--- src/rtl/memc_collect_if.sv ---
// Port bundle for memc_collect: capture strobe/data, row read request and read-back row.
// Cin/Cout elements are signed two's-complement values of BITS_C bits, element j at [j].
interface memc_collect_if #(
    parameter int BITS_C = 16,
    parameter int DIM    = 8
);
    logic                          start;
    logic                          en;
    logic [DIM-1:0][BITS_C-1:0]    Cin;
    logic                          rd_en;
    logic [$clog2(DIM)-1:0]        Crow;
    logic [DIM-1:0][BITS_C-1:0]    Cout;
    logic                          Cout_valid;
    logic                          busy;
    logic                          done;

    modport master (
        output start, en, Cin, rd_en, Crow,
        input  Cout, Cout_valid, busy, done
    );

    modport slave (
        input  start, en, Cin, rd_en, Crow,
        output Cout, Cout_valid, busy, done
    );
endinterface

--- src/rtl/memc_collect.sv ---
// De-skews the diagonal C stream from the systolic array into a DIM x DIM matrix, then serves rows.
// Latency: one slice per en cycle; row read is registered, 1 cycle. No backpressure: en stalls capture.
// Build option MEMC_ACCUM_EN: capture adds into storage (mod 2^BITS_C) and start no longer clears it.
module memc_collect #(
    parameter int BITS_C = 16,
    parameter int DIM    = 8
) (
    input  logic            clk,
    input  logic            rst,
    memc_collect_if.slave   cif
);
    localparam int KW   = $clog2(2*DIM - 1);
    localparam int LAST = 2*DIM - 2;

    typedef enum logic [1:0] {IDLE, CAPTURE, DONE} state_t;

    state_t                                  state, state_nxt;
    logic [KW-1:0]                           k;
    logic [DIM-1:0][DIM-1:0][BITS_C-1:0]     mem;
    logic                                    clear;
    logic                                    consume;
    logic                                    read_ok;

    always_comb begin
        state_nxt = state;
        clear     = 1'b0;
        consume   = 1'b0;
        case (state)
            IDLE, DONE: begin
                // start wins over a coincident en; that slice is dropped
                if (cif.start) begin
                    state_nxt = CAPTURE;
                    clear     = 1'b1;
                end
            end
            CAPTURE: begin
                if (cif.en) begin
                    consume = 1'b1;
                    if (k == KW'(LAST))
                        state_nxt = DONE;
                end
            end
            default: state_nxt = IDLE;
        endcase
    end

    assign read_ok  = cif.rd_en && (state != CAPTURE);
    assign cif.busy = (state == CAPTURE);
    assign cif.done = (state == DONE);

    always_ff @(posedge clk) begin
        if (rst) begin
            state          <= IDLE;
            k              <= '0;
            mem            <= '0;
            cif.Cout       <= '0;
            cif.Cout_valid <= 1'b0;
        end else begin
            state <= state_nxt;

            if (clear)
                k <= '0;
            else if (consume)
                k <= k + 1'b1;

`ifndef MEMC_ACCUM_EN
            if (clear)
                mem <= '0;
`endif
            // slice k carries C[r][j] on column j exactly when r + j == k
            for (int r = 0; r < DIM; r++) begin
                for (int j = 0; j < DIM; j++) begin
                    if (consume && (int'(k) == r + j)) begin
`ifdef MEMC_ACCUM_EN
                        mem[r][j] <= mem[r][j] + cif.Cin[j];
`else
                        mem[r][j] <= cif.Cin[j];
`endif
                    end
                end
            end

            // reads sample pre-clear contents on a coincident start edge
            cif.Cout_valid <= read_ok;
            if (read_ok)
                cif.Cout <= mem[cif.Crow];
        end
    end
endmodule

--- src/flat_wrapper.sv ---
// flat-port wrapper written by rule: the top's interface ports become plain ports
module memc_collect_flat 
#(
    parameter int BITS_C = 16,
    parameter int DIM    = 8
)
  (clk, rst, cif_start, cif_en, cif_Cin, cif_rd_en, cif_Crow, cif_Cout, cif_Cout_valid, cif_busy, cif_done);
  memc_collect_if #(.BITS_C(BITS_C), .DIM(DIM)) cif_i ();
  input  logic clk;
  input  logic rst;
  input wire logic [$bits(cif_i.start)-1:0] cif_start;
  input wire logic [$bits(cif_i.en)-1:0] cif_en;
  input wire logic [$bits(cif_i.Cin)-1:0] cif_Cin;
  input wire logic [$bits(cif_i.rd_en)-1:0] cif_rd_en;
  input wire logic [$bits(cif_i.Crow)-1:0] cif_Crow;
  output wire logic [$bits(cif_i.Cout)-1:0] cif_Cout;
  output wire logic [$bits(cif_i.Cout_valid)-1:0] cif_Cout_valid;
  output wire logic [$bits(cif_i.busy)-1:0] cif_busy;
  output wire logic [$bits(cif_i.done)-1:0] cif_done;
  assign cif_i.start = cif_start;
  assign cif_i.en = cif_en;
  assign cif_i.Cin = cif_Cin;
  assign cif_i.rd_en = cif_rd_en;
  assign cif_i.Crow = cif_Crow;
  assign cif_Cout = cif_i.Cout;
  assign cif_Cout_valid = cif_i.Cout_valid;
  assign cif_busy = cif_i.busy;
  assign cif_done = cif_i.done;
  memc_collect #(.BITS_C(BITS_C), .DIM(DIM)) u_core (.clk(clk), .rst(rst), .cif(cif_i));
endmodule
--- config.mk ---
export PLATFORM = asap7
export DESIGN_NAME = memc_collect_flat
export DESIGN_NICKNAME = d
export VERILOG_FILES = /design/src/rtl/memc_collect_if.sv /design/src/rtl/memc_collect.sv /design/src/flat_wrapper.sv
export SDC_FILE = /design/constraint.sdc
export NUM_CORES = 2
export LEC_CHECK = 0
export ABC_AREA = 1
export CAP_MARGIN = 20
export CORE_AREA = 3 3 40.4 59.2
export CORNER = WC
export CTS_CLUSTER_DIAMETER = 30
export DETAILED_ROUTE_END_ITERATION = 16
export DIE_AREA = 0 0 43.4 62.2
export DONT_BUFFER_PORTS = 1
export PLACE_DENSITY_LB_ADDON = 0.25
export SLEW_MARGIN = 30
export SYNTH_ARGS = -nofsm -noshare
export SYNTH_HDL_FRONTEND = slang
export SYNTH_SLANG_ARGS = --single-unit
export TNS_END_PERCENT = 10
--- constraint.sdc ---
# times in ps, capacitances in fF
create_clock -name clk -period 662 [get_ports clk]
set_input_delay 66.2 -clock clk [delete_from_list [all_inputs] [get_ports clk]]
set_output_delay 66.2 -clock clk [all_outputs]
set_load 0.5 [all_outputs]
---- Word level (Yosys, flattened, before mapping) ----
Index checks and enable logic that the tools add are counted.
cells by class
  add/sub/neg operators ................... 1
  $mul .................................... 0
  div/mod/pow operators ................... 0
  order comparisons ....................... 1
  equality and inequality tests ........... 21
  shift operators ......................... 0
  muxes and demuxes ....................... 75
  bitwise gates (word level) .............. 0
  reductions and logical operators ........ 36
operator list
  kind                                                                    count
  1024-bit two-way mux                                                    1
  16-bit two-way mux                                                      64
  128-bit binary-select mux with 3-bit select                             1
  128-bit two-way mux                                                     1
  4-bit equality test (second input constant)                             9
  2-bit nonzero test                                                      15
  4-bit by 3-bit equality test with 1-bit output (second input constant)  4
  1-bit logical AND                                                       16
  4-bit by 2-bit equality test with 1-bit output (second input constant)  2
  2-bit two-way mux                                                       3
  4-bit by 1-bit adder with 4-bit output (second input constant)          1
  4-bit zero test                                                         1
  3-bit by 4-bit < comparator with 1-bit output (second input constant)   1
  1-bit two-way mux                                                       4
  2-bit by 1-bit != test with 1-bit output (second input constant)        2
  2-bit != test (second input constant)                                   2
  2-bit one-hot mux with 2 select lines                                   1
  2-bit OR reduction                                                      2
  3-bit AND reduction                                                     1
  2-bit by 1-bit equality test with 1-bit output (second input constant)  1
  2-bit equality test (second input constant)                             1
  2-bit zero test                                                         1
storage, ports and cells
  flip-flop bits (word level) ............. 1,159
  bits in latches ......................... 0
  memory bits (writable) .................. 0
  bits in read-only memories .............. 0
  input bits .............................. 136
  memories kept ........................... 0

---- Depth between registers and ports, before layout ----
  word-level depth ........................ 5
  mapped depth ............................ 9
  depth with buffers taken out ............ 6

---- Least setup slack after synthesis ----
OpenSTA, ideal clock, no wires.
  kind .................................... register to register
  start point ............................. register u_core.state[1]
  end point ............................... register u_core.mem[160] (netlist name)
  library setup time ...................... 29.9 ps
  arrival ................................. 400.6 ps
  data required time ...................... 632.1 ps
  slack ................................... 231.6 ps
  stages on the path, launching flop included .. 9
  path buffers ............................ 3
  cell sequence ........................... DFFHQNx1 NAND3x2 NOR2x1 BUFx3 AOI21x1 BUFx3 BUFx3 NAND2x1 AOI21x1
on the way
  cells in the longest elaborated chain, start to end .. 4
  elaborated cells on any way between the ends .. 9
  classes of those cells .................. 2 x eq/ne; 3 x mux; 4 x reduce/logical
RTL lines
  what                                                                              line                                    source
  from (decl)                                                                       memc_collect.sv:17                      state_t state, state_nxt;
  from (signal assigned)                                                            memc_collect.sv:59                      state <= state_nxt;
  2-bit equality test (tied with other cells)                                       memc_collect.sv:28                      case (state)
  2-bit OR reduction / 1-bit two-way mux (equally long branches)                    memc_collect.sv:28
  1-bit two-way mux / 1-bit logical AND (equally long branches)                     memc_collect.sv:28, memc_collect.sv:73
  2-bit nonzero test (no source line) / 16-bit two-way mux (equally long branches)  --
  to (signal, indexed assignment)                                                   memc_collect.sv:77                      mem[r][j] <= cif.Cin[j];
  to (decl)                                                                         memc_collect.sv:19                      logic [DIM-1:0][DIM-1:0][BITS_C-1:0] mem;
Several ways; a longest one is shown, not always the timed one.
A chain may end at the register's enable or synchronous reset.

---- Worst setup path after layout ----
  start point ............................. register u_core.k[2]
  end point ............................... register u_core.mem[117] (netlist name)
on the way
  cells in the longest elaborated chain, start to end .. 3
  elaborated cells on any way between the ends .. 4
  classes of those cells .................. 1 x eq/ne; 1 x mux; 2 x reduce/logical
RTL lines
  what                                                             line                source
  from (decl)                                                      memc_collect.sv:18  logic [KW-1:0] k;
  from (signal assigned)                                           memc_collect.sv:64  k <= k + 1'b1;
  4-bit equality test (*)                                          memc_collect.sv:73  if (consume && (int'(k) == r + j)) begin
  1-bit logical AND (*)                                            memc_collect.sv:73
  16-bit two-way mux / 2-bit nonzero test (equally long branches)  --
Mark *: on every way between the ends. The rest lies on a longest branch, timed or not.

==> impl_metrics.py <==
metrics = {
    "sta": {
        "fin_skew_ps": 16.77,
        "final_hold_viol_count": 0,
        "setup_ws_ps": 63.76,
        "layout_min_cycle_time_ps": 598.2,
        "timing.slew.headroom_pct": 26.44,
        "setup_viol": 0,
        "worst_slew_pin_slew_ps": 235.4,
        "drv_slew": 0,
        "timing.fmax_ghz": 1.672,
        "setup_tns_ps": 0,
        "post-route-period-util_pct": 90.37,
        "rsz0062_at_grt": "false",
    },
    "power_and_ir_drop": {
        "p_total_mw": 3.640,
        "leakage_nw": 12120,
        "ir_worst_vdd_uv": 3121,
        "p_per_area_nw_per_um2": 3311,
    },
    "die": {
        "core_um2": 2089,
        "die_h_um": 62.20,
        "die-width_um": 43.40,
        "num_io_pins": 267,
        "die_area_um2": 2699,
        "num_rows": 207,
        "start_util_pct": 49.83,
    },
    "global_route": {
        "grt_use_total_pct": 10.59,
        "grt_use_m3_pct": 23.43,
        "grt_util_m4_pct": 1.853,
        "use_m2_pct": 24.23,
        "grt_max_degree": 63,
        "grt_pass1_vias": 63052,
        "overflow": 0,
        "busiest_layer": "M2",
        "grt_pass1_wl_um": 36810,
    },
    "hold_path": {
        "holdCritStartpoint": "cif_Cin[98]",
        "hold_depth": 4,
        "min_delay_worst_endpoint": "u_core.mem[354]$_SDFFE_PP0P_",
        "hold_path.class": "input pin to flip-flop",
    },
    "setup_path": {
        "path_buf_inv": 4,
        "cp.arrival_ps": 714,
        "crit_path_max_fanout": 24,
        "worstSetupPathType": "flip-flop to flip-flop",
        "critPathMaxStageDelay_ps": 117,
        "cp.depth": 8,
        "cpLargestDelayFamily": "buffers and inverters",
        "crit_path_cell_trace": "INVx1, NAND2x1, NOR2x2, BUFx6f, BUFx3, NAND3x1, AOI21x1, BUFx2",
        "startpoint_type": "flip-flop",
        "ff2ff_path_depth": 8,
        "rr_startpoint": "u_core.k[2]$_SDFFE_PP0P_",
        "crit_path_end_kind": "flip-flop",
        "r2r_slack_ps": 64,
        "critPathRequiredTime_ps": 778,
        "reg2reg_to": "u_core.mem[117]$_SDFFE_PP0P_",
        "critPathSlowestCell": "BUFx3",
    },
    "detailed_routing": {
        "dr.pass1.iters": 6,
        "drt_iter0_markers": 1037,
        "drc": 0,
        "final_antenna_net_count": 0,
        "viasPerCell": 7.736,
        "via_count": 69473,
        "routed_wirelength_um": 24610,
        "routedWlPerCell_um": 2.740,
    },
    "logic_synthesis": {
        "synth_flop_cell": "DFFHQNx1",
        "ys_top_cells_by_count": "2,185 x NAND2x1, 1,682 x AOI21x1, 1,167 x INVx1",
        "synth_cells": 8449,
        "yosys_warnings": 1,
        "synth_area_um2": 1041,
        "ys_top_cells_by_area": "DFFHQNx1 32%, AOI21x1 19%, NAND2x1 18%",
        "syn_area_per_cell_um2": 0.1232,
        "synth.most_common_cell": "NAND2x1",
        "synthDominantCellAreaShare_pct": 32.47,
        "ys_seq_area_share_pct": 32.47,
        "synth_largest_area_cell": "DFFHQNx1",
        "ys_types": 22,
        "synth_nets": 8585,
        "synthArstFlopShare_pct": 0,
        "synth-seq-cells": 1159,
    },
    "placement": {
        "hpwl_um": 15220,
        "post-place-ws_ps": 101.7,
        "placed_cell_area_um2": 1027,
        "gp_congestion": 0.5559,
        "port_buffers": 0,
    },
    "clock_tree": {
        "cts_tree": "built",
        "clk_pin_slew_worst_paths_ps": 30,
        "cts-resized-gates": 0,
        "numCtsBuffers": 61,
        "clk_path_buf_depth": 3,
        "htree_levels": 2,
        "ctsHoldBuffers": 402,
        "root_buffer": "BUFx16f",
        "clock-sinks": 1159,
        "post-cts-setup-buffers": 0,
        "clk_latency_ps": 138,
    },
    "finish": {
        "area_growth_pct": 5.644,
        "final_area_um2": 1100,
        "drive_gt1_share_pct": 10.07,
        "nNetsFinal": 8546,
        "diodes": 0,
    },
    "job": {
        "cap_violations": 0,
    },
    "outcome": {
        "status": "finished clean",
    },
}
[cells in the final DEF (no fill, tap or decap)]
cell type / count
BUFx10: 18
BUFx2: 509
XOR2x2: 1
CKINVDCx6p67: 1
AO21x1: 386
BUFx6f: 72
BUFx5: 66
INVx8: 1
NAND2x1: 2185
BUFx12f: 6
INVx2: 2
INVx1: 1163
AOI211x1: 1
INVx5: 6
NOR2x1: 6
BUFx16f: 32
INVx3: 8
BUFx4f: 13
OA21x2: 2
BUFx24: 68
OR3x1: 2
OAI21x1: 1
BUFx3: 34
AND3x1: 2
NOR2x2: 5
DFFHQNx1: 1159
NAND3x2: 1
AOI21x1: 1682
AND2x2: 2
NAND3x1: 1024
CKINVDCx5p33: 1
INVx4: 4
[worst max path at each step]
stage / from / endpoint / slack [ps]
after detailed placement: cif_Crow[2] / u_core.cif.Cout[1]$_SDFFE_PP0P_ / 102
after floorplan: u_core.state[1]$_SDFFE_PP0P_ / u_core.mem[160]$_SDFFE_PP0P_ / 232
after global placement: cif_Crow[2] / u_core.cif.Cout[19]$_SDFFE_PP0P_ / 74
after global routing: u_core.k[2]$_SDFFE_PP0P_ / u_core.mem[681]$_SDFFE_PP0P_ / 50
final: u_core.k[2]$_SDFFE_PP0P_ / u_core.mem[117]$_SDFFE_PP0P_ / 64
after CTS: u_core.k[2]$_SDFFE_PP0P_ / u_core.mem[424]$_SDFFE_PP0P_ / 77
[logic make-up (layout without fill, tap and decap cells)]
| logic type | Yosys count | in the layout | share of synthesized area, % |
|---|---|---|---|
| xor+xnor | 1 | 1 | 0.01541 |
| simple gates | 3227 | 3227 | 34.33 |
| buf+inv | 1990 | 2004 | 11.04 |
| compound gates | 2072 | 2072 | 22.14 |
| flops | 1159 | 1159 | 32.47 |
[layer usage]
layer | vias up | part of all wire [%] | routed length, µm
M6 | 0 | 0 | 0
M2 | 39557 | 38 | 9303
M4 | 278 | 8.2 | 2011
M7 | - | 0 | 0
M1 | 26431 | - | -
M3 | 3207 | 53 | 12920
M5 | 0 | 1.5 | 374
[registers in the layout, indices dropped and copies added, names as in the netlist]
register	cells
u_core.cif.Cout_valid	1
u_core.k	4
u_core.mem	1024
u_core.state	2
u_core.cif.Cout	128
[worst register-to-register path: cells and delay by family (launching register included)]
family	cells	stage delay (ps)
AO/OA/AOI/OAI	1	22
buffers and inverters	4	293
flip-flops	1	112
AND/OR/NAND/NOR	3	149
[area by class of cell]
| cell class | instances | area [µm²] |
|---|---|---|
| timing repair buffer | 719 | 72.32 |
| clock buffer | 99 | 32.73 |
| sequential | 1159 | 338.0 |
| clock inverter | 17 | 2.012 |
| fill | 10643 | 989.0 |
| tap | 518 | 15.10 |
| multi-input combinational | 5300 | 588.1 |
| inverter | 1169 | 51.34 |
[where the power goes]
part	leakage, nW	total (mW)	internal, mW	switching [mW]
Sequential	2940	1.67	1.66	0.00935
Clock	746	1.48	0.872	0.604
Combinational	8430	0.496	0.125	0.363
Total	12100	3.64	2.65	0.976
[metrics by stage]
step	util [%]	hold slack (ps)	instances
after floorplan	-	84.83	8449
after global placement	48.90	87.23	8415
after detailed placement	49.20	87.74	8436
after CTS	52.26	6.959	8954
after global routing	52.65	17.86	8981
final	52.65	28.38	8981
(Power assumes the default switching activity.)
